`src/rtl/input_conditioner.sv`:
```
// input_conditioner: synchronises, debounces and conflict-resolves the raw
// board switches and buttons ahead of the game-logic state machine. Buttons
// additionally produce a registered one-cycle pulse when a press is accepted.
module input_conditioner #(
  parameter int SYNC_STAGES     = 2,
  parameter int DEBOUNCE_CYCLES = 250000,
  parameter int CNT_W           = $clog2(DEBOUNCE_CYCLES + 1)
) (
  input  logic vga_clock,
  input  logic reset,
  input  logic raw_left_switch,
  input  logic raw_right_switch,
  input  logic raw_jump_button,
  input  logic raw_start_button,
  output logic left_switch,
  output logic right_switch,
  output logic jump_button,
  output logic start_button,
  output logic jump_press,
  output logic start_press
);

  // Bit order for every per-input vector: 0 left, 1 right, 2 jump, 3 start.
  localparam int NUM_IN = 4;
  // Idle levels: switches off (0), buttons released (1, active-low).
  localparam logic [NUM_IN-1:0] IDLE     = 4'b1100;
  localparam logic [CNT_W-1:0]  CNT_LAST = CNT_W'(DEBOUNCE_CYCLES - 1);
  localparam logic [CNT_W-1:0]  CNT_ONE  = CNT_W'(1);

  typedef enum logic {
    STABLE  = 1'b0,
    PENDING = 1'b1
  } db_state_t;

  logic [NUM_IN-1:0]                   raw;
  logic [SYNC_STAGES-1:0][NUM_IN-1:0]  sync_q;
  logic [NUM_IN-1:0]                   sync;

  db_state_t                           state_q   [NUM_IN];
  db_state_t                           state_nxt [NUM_IN];
  logic [CNT_W-1:0]                    cnt_q     [NUM_IN];
  logic [CNT_W-1:0]                    cnt_nxt   [NUM_IN];
  logic [NUM_IN-1:0]                   db_q;
  logic [NUM_IN-1:0]                   db_nxt;

  logic [1:0]                          btn_db;
  logic [1:0]                          btn_db_prev_q;
  logic [1:0]                          armed_q;
  logic [1:0]                          press_q;

  assign raw  = {raw_start_button, raw_jump_button, raw_right_switch, raw_left_switch};
  assign sync = sync_q[SYNC_STAGES-1];

  // ---- stage 1: synchroniser chain, resets to idle levels ----
  // Shift each raw input through SYNC_STAGES flops to tame metastability.
  always_ff @(posedge vga_clock or posedge reset) begin
    if (reset) begin
      sync_q <= {SYNC_STAGES{IDLE}};
    end else begin
      sync_q[0] <= raw;
      for (int s = 1; s < SYNC_STAGES; s++) begin
        sync_q[s] <= sync_q[s-1];
      end
    end
  end

  // ---- stage 2: per-input debounce FSM ----
  // Register the debounce state, counter and accepted level of every input.
  always_ff @(posedge vga_clock or posedge reset) begin
    if (reset) begin
      for (int i = 0; i < NUM_IN; i++) begin
        state_q[i] <= STABLE;
        cnt_q[i]   <= '0;
      end
      db_q <= IDLE;
    end else begin
      for (int i = 0; i < NUM_IN; i++) begin
        state_q[i] <= state_nxt[i];
        cnt_q[i]   <= cnt_nxt[i];
      end
      db_q <= db_nxt;
    end
  end

  // Accept a change only after DEBOUNCE_CYCLES consecutive differing samples;
  // any sample matching the current level abandons the pending change.
  always_comb begin
    db_nxt = db_q;
    for (int i = 0; i < NUM_IN; i++) begin
      state_nxt[i] = state_q[i];
      cnt_nxt[i]   = cnt_q[i];
      case (state_q[i])
        STABLE: begin
          cnt_nxt[i] = '0;
          if (sync[i] != db_q[i]) begin
            // A single-cycle qualification accepts without visiting PENDING.
            if (DEBOUNCE_CYCLES == 1) begin
              db_nxt[i] = sync[i];
            end else begin
              state_nxt[i] = PENDING;
              cnt_nxt[i]   = CNT_ONE;
            end
          end
        end
        PENDING: begin
          if (sync[i] == db_q[i]) begin
            state_nxt[i] = STABLE;
            cnt_nxt[i]   = '0;
          end else if (cnt_q[i] == CNT_LAST) begin
            db_nxt[i]    = sync[i];
            state_nxt[i] = STABLE;
            cnt_nxt[i]   = '0;
          end else begin
            cnt_nxt[i] = cnt_q[i] + CNT_ONE;
          end
        end
        default: begin
          state_nxt[i] = STABLE;
          cnt_nxt[i]   = '0;
        end
      endcase
    end
  end

  // ---- stage 3: button press edge detection ----
  assign btn_db = db_q[3:2];

  // Pulse one cycle after an armed button's accepted level falls 1->0.
  always_ff @(posedge vga_clock or posedge reset) begin
    if (reset) begin
      btn_db_prev_q <= 2'b11;
      armed_q       <= 2'b00;
      press_q       <= 2'b00;
    end else begin
      btn_db_prev_q <= btn_db;
      armed_q       <= armed_q | btn_db;
      press_q       <= armed_q & btn_db_prev_q & ~btn_db;
    end
  end

  // Both switches on cancels out rather than favouring either direction.
  assign left_switch  = db_q[0] & ~db_q[1];
  assign right_switch = db_q[1] & ~db_q[0];
  assign jump_button  = db_q[2];
  assign start_button = db_q[3];
  assign jump_press   = press_q[0];
  assign start_press  = press_q[1];

endmodule

```
`config.mk`:
```
export PLATFORM = ihp-sg13g2
export DESIGN_NAME = input_conditioner
export DESIGN_NICKNAME = d
export VERILOG_FILES = /design/src/rtl/input_conditioner.sv
export SDC_FILE = /design/constraint.sdc
export NUM_CORES = 1
export LEC_CHECK = 0
export BUFFER_PORTS_ARGS = -buffer_cell sg13g2_buf_1
export CORE_MARGIN = 17
export CORE_UTILIZATION = 54
export DETAILED_ROUTE_END_ITERATION = 10
export PLACE_DENSITY = 0.74
export SETUP_SLACK_MARGIN = 0.05
export SLEW_MARGIN = 15
export SYNTH_ARGS = -nofsm -noshare
export SYNTH_HDL_FRONTEND = slang
export SYNTH_SLANG_ARGS = --single-unit
```
`constraint.sdc`:
```
create_clock -name vga_clock -period 2.25 [get_ports vga_clock]
set_input_delay 0.3375 -clock vga_clock [delete_from_list [all_inputs] [get_ports vga_clock]]
set_output_delay 0.3375 -clock vga_clock [all_outputs]
set_load 0.005 [all_outputs]
```
# Word-level counts from Yosys, hierarchy flattened
# Cells that the tools add are included.
# word_totals
mem_count,0
ff_bits,94
inputBits,6
latch_bits,0
elab_cells,85
mem_bits_rw,0
mem_bits_ro,0
# classes
n_lt_le_gt_ge,0
addsub,4
reduce_logical,4
div,0
n_shift,0
muxes,32
n_eq_ne,12
multipliers,0
n_bitwise,16
# ops
operator,n
two-way mux 18 bit,8
case mux 18 bit (2 select lines),4
adder 18 x 1 -> 18 bit (second input constant),4
equality test 18 bit (second input constant),4
two-way mux 1 bit,16
AND reduction 3 bit,4
NOT 1 bit,10
case mux 1 bit (2 select lines),4
bitwise AND 2 bit,2
equality test 1 bit,4
inequality test 1 bit,4
bitwise AND 1 bit,2
NOT 2 bit,1
bitwise OR 2 bit,1

# Longest topological paths before layout
# Gate-level depths: netlist (run 1).
# logic_depth
word_depth,4
mapped_depth,7

# Worst setup path before layout (run 1)
# OpenSTA, ideal clock, no wires.
# synth_timing
path_type,reg2reg
from,register cnt_q[0] (netlist name)
to,register cnt_q[17] (netlist name)
required_ps,2112
arrival_ps,981
setup_time_ps,138
slack_ps,1131
synth_period_minus_slack_ps,1119
n_path_buf,2
path_stages_with_launch,7
cell_sequence,dfrbpq_1 > buf_8 > nand4_1 > buf_1 > nor4_2 > mux2_1 > nor4_1
# synth_rtl
item,line,text
"start, declared",41,logic [CNT_W-1:0] cnt_q [NUM_IN];
"start signal, assigned by index",79,cnt_q[i] <= cnt_nxt[i];

==> results.yml, run 1 <==
status:
  status: "finished with violations"
  violations: "fanout limit"
hold_path:
  hp-class: "in2reg"
floorplan:
  die_area_sq_um: 25000
  start_util_pct: 55.7
  num_rows: 32
  core_sq_um: 14900
  ios: 12
  die_h_um: 158
  die_w_um: 158
  taps: 0
clock_tree:
  cts_tree: "done"
  clock_latency_ns: 0.33
  clockBufferDepth: 2
  cts_setup_buffers: 0
  cts_resized: 0
  htreeDepth: 4
  holdBufCountCts: 0
  cts_sinks: 94
  root_buffer: "buf_4"
  cts_made_buffers: 17
  path_clk_slew_ns: 0.03
synth:
  ys_warn_count: 1
  postSynthCellCount: 456
  synth-seq-area-share_pct: 55.5
  syn_nets: 462
  syn-mean-instance-area_sq_um: 18.2
  synth.ff_latch_count: 94
  syn_area_sq_um: 8300
  synth.distinct_cells: 30
global_route:
  grt_pass1_vias: 3214
  grt_pass1_wl_mm: 18.9
  track_usage_pct: 6.48
  antenna_found_initial: 0
  grt_overflow_total: 0
  grt_max_degree: 17
flow_run:
  drv_cap: 0
worst_setup_path:
  path_max_fanout: 7
  critPathKind: "reg2reg"
  end_kind: "flip-flop"
  critical_path_required_ns: 2.44
  startpoint_type: "flip-flop"
  arrival_ns: 1.48
timing:
  fmax_mhz: 772
  worstMarginPinSlew_ns: 0.363
  rsz0062_at_grt: "no"
  fin_crit_sh_pct: 57.5
  drv_fanout: 1
  max-slew-margin-rel_pct: 85.5
  setup_violations: 0
  hold_viol_final: 0
  finClkSkew_ns: 0.00337
  final.min_clock_period_ns: 1.29
  tns_ns: 0
  setup_ws_ns: 0.955
  drv_slew: 0
drt:
  viasPerCell: 6.37
  ant_nets: 0
  vias: 3038
  wl_per_cell_um: 22.0
  route.final.wire_length_mm: 10.5
  drc_errors: 0
  drt_pre_antenna_iters: 4
  initialDrtViolationCount: 159
final_layout:
  nets: 483
  multi_input_area_sq_um: 3210
  stdcell_count: 477
  drive_gt1_share_pct: 4.61
  area_delta_synth_final_pct: 3.71
  fill_cells: 774
  design_area_sq_um: 8610
  seqCellArea_sq_um: 4600
  diodes: 0
place:
  dpl.hpwl_mm: 7.83
  post-place-ws_ns: 0.952
  placed_cells: 458
  gp_congestion: 0.450
  numPortBuffers: 11
  place_area_sq_um: 8210
power_and_ir_drop:
  seq_power_share_pct: 70.0
  power_density_nw_per_um2: 378
  swShare_pct: 13.4
  p_leak_nw: 433
  peakVddDrop_mv: 4.24
  p_switching_w: 0.000434
  p_clk_share_pct: 28.3
  internal_power_w: 0.00282
  combPwrFrac_pct: 1.7
## area by class of cell
class                   count  share of cell area (%)
repair buffers             37                    3.12
inverters                  23                    1.45
clock buffers              17                    4.55
clock inverters             2                   0.126
multi-input cells         304                    37.3
flip-flops and latches     94                    53.5
## through the flow
step                util (%)  total power (W)  hold WS (ns)
floorplan                  -          0.00235         0.184
global placement        55.0          0.00235         0.185
detailed placement      55.0          0.00236         0.186
CTS                     57.7          0.00328        0.0698
global route            57.7          0.00335        0.0569
finish                  57.7          0.00325        0.0897
## worst max-delay path, cell delays in order (launching register included)
cell	delay, ns
dfrbpq_1	0.24
nand4_1	0.35
nor4_2	0.24
mux2_1	0.21
nor4_1	0.12
## worst paths after layout
check                      slack [ns]  depth (start not counted)         to              from
max                              0.96                          4  cnt_q[17]          cnt_q[8]
min in group asynchronous        0.33                          2    sync[1]             reset
max in group asynchronous        1.32                          5    db_q[3]             reset
min                              0.09                          1  sync_q[1]  raw_right_switch
min reg2reg                      0.19                          0    sync[3]         sync_q[3]
max reg2reg                      0.96                          4  cnt_q[17]          cnt_q[8]
## layout by cell type, fill, tap and decap left out
cell / Yosys / final
a21o_1: 1 / 1
a21oi_1: 11 / 11
and2_1: 4 / 4
and3_1: 2 / 2
and4_1: 4 / 4
buf_1: 16 / 37
buf_4: 3 / 1
buf_8: 4 / 16
dfrbpq_1: 94 / 94
inv_1: 23 / 25
mux2_1: 6 / 6
nand2_1: 24 / 24
nand2b_1: 12 / 12
nand3_1: 21 / 21
nand3b_1: 2 / 2
nand4_1: 19 / 19
nor2_1: 64 / 64
nor2b_1: 3 / 3
nor3_1: 20 / 20
nor3_2: 1 / 1
nor4_1: 23 / 23
nor4_2: 3 / 3
o21ai_1: 8 / 8
or2_1: 2 / 2
or3_1: 4 / 4
or4_1: 6 / 6
or4_2: 1 / 1
xnor2_1: 45 / 45
xor2_1: 18 / 18
## routing by layer
| layer | GRT usage (%) | wire length (um) |
|---|---|---|
| Metal5 | 0 | 0 |
| Metal4 | 0 | 164 |
| Metal3 | 10.2 | 4620 |
| Metal2 | 16.4 | 5730 |
## cells by family after synthesis
kind of cell           Yosys count  share of synthesized area, %
AND/OR/NAND/NOR                215                          24.1
flip-flops                      94                          55.5
XOR/XNOR                        63                          11.0
buffers and inverters           58                          5.88
AO/OA/AOI/OAI                   20                          2.23
multiplexers                     6                          1.31
## registers in the layout (all words and copies together), names as in the netlist
register / cells
state_q: 4
press_q: 2
db_q: 4
sync_q: 4
sync: 4
cnt_q: 72
btn_db_prev_q: 2
armed_q: 2
## synth_stat cells
master / n / share of area [%]
a21o_1: 1 / 0.15
a21oi_1: 11 / 1.2
and2_1: 4 / 0.44
and3_1: 2 / 0.31
and4_1: 4 / 0.70
buf_1: 16 / 1.4
buf_2: 12 / 1.3
buf_4: 3 / 0.52
buf_8: 4 / 1.1
dfrbpq_1: 94 / 55
inv_1: 23 / 1.5
mux2_1: 6 / 1.3
nand2_1: 24 / 2.1
nand2b_1: 12 / 1.3
nand3_1: 21 / 2.3
nand3b_1: 2 / 0.31
nand4_1: 19 / 2.5
nor2_1: 64 / 5.6
nor2b_1: 3 / 0.33
nor3_1: 20 / 2.2
nor3_2: 1 / 0.20
nor4_1: 23 / 3.0
nor4_2: 3 / 0.79
o21ai_1: 8 / 0.87
or2_1: 2 / 0.22
or3_1: 4 / 0.61
or4_1: 6 / 1.0
or4_2: 1 / 0.20
xnor2_1: 45 / 7.9
xor2_1: 18 / 3.1
## power by group through the flow
| stage | clock (W) | sequential [W] | combinational [W] |
|---|---|---|---|
| global placement | 0 | 0.00230 | 0.0000553 |
| CTS | 0.000946 | 0.00228 | 0.0000574 |
| floorplan | 0 | 0.00230 | 0.0000507 |
| finish | 0.000921 | 0.00228 | 0.0000557 |
| global route | 0.00101 | 0.00228 | 0.0000643 |
| detailed placement | 0 | 0.00230 | 0.0000571 |
Power figures use the tool's default switching activity.
==> run 2, diff against run 1 <==
--- a/config.mk
+++ b/config.mk
@@ -9,7 +9,7 @@
 export CORE_MARGIN = 17
 export CORE_UTILIZATION = 54
 export DETAILED_ROUTE_END_ITERATION = 10
-export PLACE_DENSITY = 0.74
+export PLACE_DENSITY = 0.71
 export SETUP_SLACK_MARGIN = 0.05
 export SLEW_MARGIN = 15
 export SYNTH_ARGS = -nofsm -noshare
==> constraint.sdc (replaced) <==
create_clock -name vga_clock -period 1.36 [get_ports vga_clock]
set_input_delay 0.204 -clock vga_clock [delete_from_list [all_inputs] [get_ports vga_clock]]
set_output_delay 0.204 -clock vga_clock [all_outputs]
set_load 0.005 [all_outputs]
==> run 2 against run 1 <==
  * The flow still finishes with violations (fanout limit)
  * Global-route usage decreased by 0.23 points
  * Utilization increased by 1.1 points
  * Critical path type unchanged
  * First-iteration DRC count increased by 21%
  * Register-to-register slack got worse by 0.81 ns
==> results.yml, run 2 (synthesized netlist as in run 1, its figures left out) <==
final_layout:
  largest_reg_flops: 72
  mostFrequentLayoutCell: "dfrbpq_1"
  nets: 499
  area_delta_synth_final_pct: 5.77
  regMostFlops: "cnt_q"
  drive_gt1_share_pct: 5.88
  diodes: 0
  final_cell_mix: "94 x dfrbpq_1, 64 x nor2_1, 45 x xnor2_1"
floorplan:
  die_h_um: 158
  num_rows: 32
  die_w_um: 158
  die_area_sq_um: 25000
  start_util_pct: 55.7
  core_sq_um: 14900
  ios: 12
  taps: 0
global_route:
  grt_max_degree: 17
  track_usage_pct: 6.26
  grt_overflow_total: 0
  antenna_found_initial: 0
  grt_pass1_vias: 3109
  grt_pass1_wl_mm: 18.2
worst_setup_path:
  arrival_ns: 1.42
  path_buf_inv: 0
  crit_start: "cnt_q[54]"
  critical_path_required_ns: 1.57
  critPathKind: "reg2reg"
  r2r_start: "cnt_q[54]"
  cpPeakStageDelay_ns: 0.32
  cp_slowest_cell: "o21ai_1"
  startpoint_type: "flip-flop"
  crit_family: "simple AND/OR/NAND/NOR gates"
  path_max_fanout: 7
  crit_chain: "and4_1 > nand4_1 > o21ai_1 > nor2_1"
  end_kind: "flip-flop"
power_and_ir_drop:
  p_switching_w: 0.000729
  seq_power_share_pct: 69.7
  p_leak_nw: 425
  internal_power_w: 0.00467
  peakVddDrop_mv: 8.46
  combPwrFrac_pct: 1.9
  swShare_pct: 13.5
  power_density_nw_per_um2: 615
  p_clk_share_pct: 28.4
timing:
  tns_ns: 0
  setup_violations: 0
  setup_ws_ns: 0.142
  fmax_mhz: 821
  worstMarginPinSlew_ns: 0.324
  final.min_clock_period_ns: 1.22
  hold_viol_final: 0
  drv_slew: 0
  max-slew-margin-rel_pct: 87.1
  fin_crit_sh_pct: 89.5
  rsz0062_at_grt: "yes"
  drv_fanout: 1
  finClkSkew_ns: 0.00536
place:
  post-place-ws_ns: 0.139
  gp_congestion: 0.454
  numPortBuffers: 11
  dpl.hpwl_mm: 7.81
clock_tree:
  root_buffer: "buf_4"
  cts_sinks: 94
  cts_tree: "done"
  path_clk_slew_ns: 0.04
  clock_latency_ns: 0.33
  clockBufferDepth: 2
  cts_made_buffers: 17
  htreeDepth: 4
drt:
  metal2_length_mm: 5.57
  drc_errors: 0
  dr_wl_metal4_um: 359
  drt_pre_antenna_iters: 4
  route.final.wire_length_mm: 10.5
  viasPerCell: 6.33
  ant_nets: 0
  initialDrtViolationCount: 193
  vias: 3121
  wl_metal3_mm: 4.56
  wl_per_cell_um: 21.3
flow_run:
  drv_cap: 0
hold_path:
  hp-class: "reg2reg"
  min-delay-start: "sync_q[3]"
status:
  violations: "fanout limit"
  status: "finished with violations"
run 2: cell types whose count changed in the layout (fill, tap and decap cells not counted):
cell,previous run,this run
dlygate4sd3_1,0,4
buf_2,0,5
buf_1,37,43
inv_2,0,1
inv_1,25,24
buf_4,1,2
run 2: cell type report:
| type | count | area, sq um |
|---|---|---|
| Timing Repair Buffer | 53 | 437 |
| Fill cell | 763 | 6140 |
| Inverter | 23 | 127 |
| Clock inverter | 2 | 10.9 |
| Clock buffer | 17 | 392 |
| Multi-Input combinational cell | 304 | 3210 |
| Sequential cell | 94 | 4600 |
run 2: worst paths after layout:
path                         endpoint  slack, ns  cells after the start
max                         cnt_q[66]       0.14                      4
min in group asynchronous   cnt_q[59]       0.24                      3
max reg2reg                 cnt_q[66]       0.14                      4
max in group asynchronous  state_q[1]       0.81                      4
min                           sync[3]       0.19                      0
min reg2reg                   sync[3]       0.19                      0
run 2: what timing repair did:
| item | 4_1_cts | 5_1_grt |
|---|---|---|
| setup buffers | 0 | 2 |
| hold endpoints to repair | 4 | 0 |
| setup endpoints to repair | 0 | 7 |
| resized for setup | 0 | 0 |
| hold buffers | 4 | 0 |
run 2: stage by stage:
stage,instances,hold WS [ns],cell area [sq um],utilization [%],power (W)
after global placement,468,0.185,8290,55.6,0.00390
after CTS,491,0.197,8760,58.7,0.00545
after detailed placement,468,0.187,8290,55.6,0.00390
after global routing,493,0.198,8780,58.9,0.00555
final,493,0.195,8780,58.9,0.00540
after floorplan,456,0.184,8310,-,0.00388
run 2: metal layers:
layer	up-vias	share of wire [%]	global-route usage [%]
Metal4	0	3.4	0
Metal5	-	0	0
Metal1	1676	-	-
Metal3	76	43	9.27
Metal2	1369	53	16.6
run 2: power by group through the flow:
stage,clock (W),combinational [W],sequential [W]
2_1_floorplan,0,0.0000840,0.00380
5_1_grt,0.00166,0.000119,0.00377
3_3_place_gp,0,0.0000970,0.00380
6_report,0.00153,0.000104,0.00377
4_1_cts,0.00158,0.000106,0.00376
3_5_place_dp,0,0.0000994,0.00380
==> run 3, diff against run 2 <==
--- a/config.mk
+++ b/config.mk
@@ -11,7 +11,7 @@
 export DETAILED_ROUTE_END_ITERATION = 10
 export PLACE_DENSITY = 0.71
 export SETUP_SLACK_MARGIN = 0.05
-export SLEW_MARGIN = 15
+export SLEW_MARGIN = 20
 export SYNTH_ARGS = -nofsm -noshare
 export SYNTH_HDL_FRONTEND = slang
 export SYNTH_SLANG_ARGS = --single-unit
==> constraint.sdc (replaced) <==
create_clock -name vga_clock -period 1.39 [get_ports vga_clock]
set_input_delay 0.2085 -clock vga_clock [delete_from_list [all_inputs] [get_ports vga_clock]]
set_output_delay 0.2085 -clock vga_clock [all_outputs]
set_load 0.005 [all_outputs]
==> run 3 against run 2 <==
  * The run still ends with fanout limit unresolved
  * Worst hold slack lost 0.045 ns
  * Count of clock-buffer cells in the layout unchanged
  * Utilization barely moved
  * Critical path depth grew 2
  * Global-route usage up 0.053 points
  * Sequential share of layout area about the same
  * Critical endpoint is now cnt_q[12]
  * Clock power decreased by 3%
==> results.yml, run 3 (synthesized netlist as in run 1, its figures left out) <==
final_layout:
  diodes: 0
  area_delta_synth_final_pct: 5.70
  regMostFlops: "cnt_q"
  nets: 497
  largest_reg_flops: 72
  final_cell_mix: "94 x dfrbpq_1, 64 x nor2_1, 45 x xnor2_1"
  drive_gt1_share_pct: 5.70
  mostFrequentLayoutCell: "dfrbpq_1"
floorplan:
  core_sq_um: 14900
  start_util_pct: 55.7
  die_w_um: 158
  die_h_um: 158
  ios: 12
  num_rows: 32
  taps: 0
  die_area_sq_um: 25000
power_and_ir_drop:
  peakVddDrop_mv: 8.33
  p_leak_nw: 426
  power_density_nw_per_um2: 602
  power_w: 0.00528
place:
  gp_congestion: 0.456
  dpl.hpwl_mm: 7.67
  post-place-ws_ns: 0.126
  numPortBuffers: 11
worst_setup_path:
  cp_slowest_cell: "dfrbpq_1"
  r2r_cells: 6
  path_buf_inv: 2
  end_kind: "flip-flop"
  crit_chain: "nand4_1 > buf_1 > buf_1 > nor4_1 > xnor2_1 > nor3_1"
  arrival_ns: 1.44
  critical_path_required_ns: 1.59
  cp.depth: 6
  path_max_fanout: 6
  startpoint_type: "flip-flop"
  critPathKind: "reg2reg"
  crit_top_cell: "buf_1"
  crit_family: "simple AND/OR/NAND/NOR gates"
  cpPeakStageDelay_ns: 0.25
timing:
  max-slew-margin-rel_pct: 86.5
  finClkSkew_ns: 0.00414
  tns_ns: 0
  setup_violations: 0
  hold_viol_final: 0
  drv_slew: 0
  setup_ws_ns: 0.156
  worstMarginPinSlew_ns: 0.338
  fin_crit_sh_pct: 88.8
  drv_fanout: 1
  final.min_clock_period_ns: 1.23
  rsz0062_at_grt: "no"
  fmax_mhz: 810
global_route:
  grt_max_degree: 17
  antenna_found_initial: 0
  grt_overflow_total: 0
  grt_pass1_vias: 3145
  grt_pass1_wl_mm: 18.2
  track_usage_pct: 6.31
drt:
  viasPerCell: 6.41
  route.final.wire_length_mm: 10.5
  drt_pre_antenna_iters: 4
  ant_nets: 0
  initialDrtViolationCount: 193
  vias: 3145
  drc_errors: 0
  wl_per_cell_um: 21.4
clock_tree:
  clockBufferDepth: 2
  clock_latency_ns: 0.34
  cts_tree: "done"
  cts_made_buffers: 17
  cts_sinks: 94
  htreeDepth: 4
  root_buffer: "buf_4"
  path_clk_slew_ns: 0.04
status:
  status: "finished with violations"
  violations: "fanout limit"
hold_path:
  hp-class: "in2async"
flow_run:
  drv_cap: 0
## run 3: cell count changes in the layout (fill, tap and decap cells not counted)
cell	before	now
buf_4	2	4
buf_1	43	42
buf_2	5	2
## run 3: path summary, 6_finish.rpt
path	slack, ns	from	endpoint
worst max-delay path	0.16	cnt_q[0]	cnt_q[12]
min in group vga_clock	0.20	sync_q[0]	sync[0]
worst min-delay path	0.15	reset	sync[0]
max in group asynchronous	0.83	reset	cnt_q[35]
worst max register to register	0.16	cnt_q[0]	cnt_q[12]
worst min register to register	0.20	sync_q[0]	sync[0]
## run 3: per-layer routing
layer,GRT usage [%],wire length [um],vias to the layer above
Metal1,-,-,1675
Metal2,15.8,5680,1419
Metal3,10.0,4660,49
Metal4,0,170,2
Metal5,0,4,-
## run 3: per-stage QoR
step                      hold slack (ns)  instance area (sq um)  util, %  cells
after floorplan                     0.184                   8310        -    456
after global placement              0.184                   8280     55.5    465
after detailed placement            0.192                   8280     55.5    465
after CTS                           0.153                   8750     58.6    488
after global routing                0.142                   8780     58.8    491
final                               0.150                   8780     58.8    491
## run 3: timing repair
item,CTS,global route
endpoints found under the setup margin,0,3
gates resized for setup,0,0
setup buffers,0,3
endpoints found under the hold margin,4,0
hold buffers,4,0
## run 3: cell type report
cell class                 count  area (sq um)
clock inverter                 2          10.9
sequential                    94          4600
timing repair buffer          51           432
fill                         758          6140
clock buffer                  17           392
inverter                      23           127
multi-input combinational    304          3210
## run 3: worst reg2reg max path: cells and delay by family (launching register included)
family                 cells  stage delay, ns
XOR/XNOR                   1            0.10
flip-flops                 1            0.25
AND/OR/NAND/NOR            3            0.47
buffers and inverters      2            0.29
## run 3: power by group
part	switching (W)	internal, W
registers	0.0000195	0.00367
logic	0.0000660	0.0000350
clock network	0.000623	0.000872
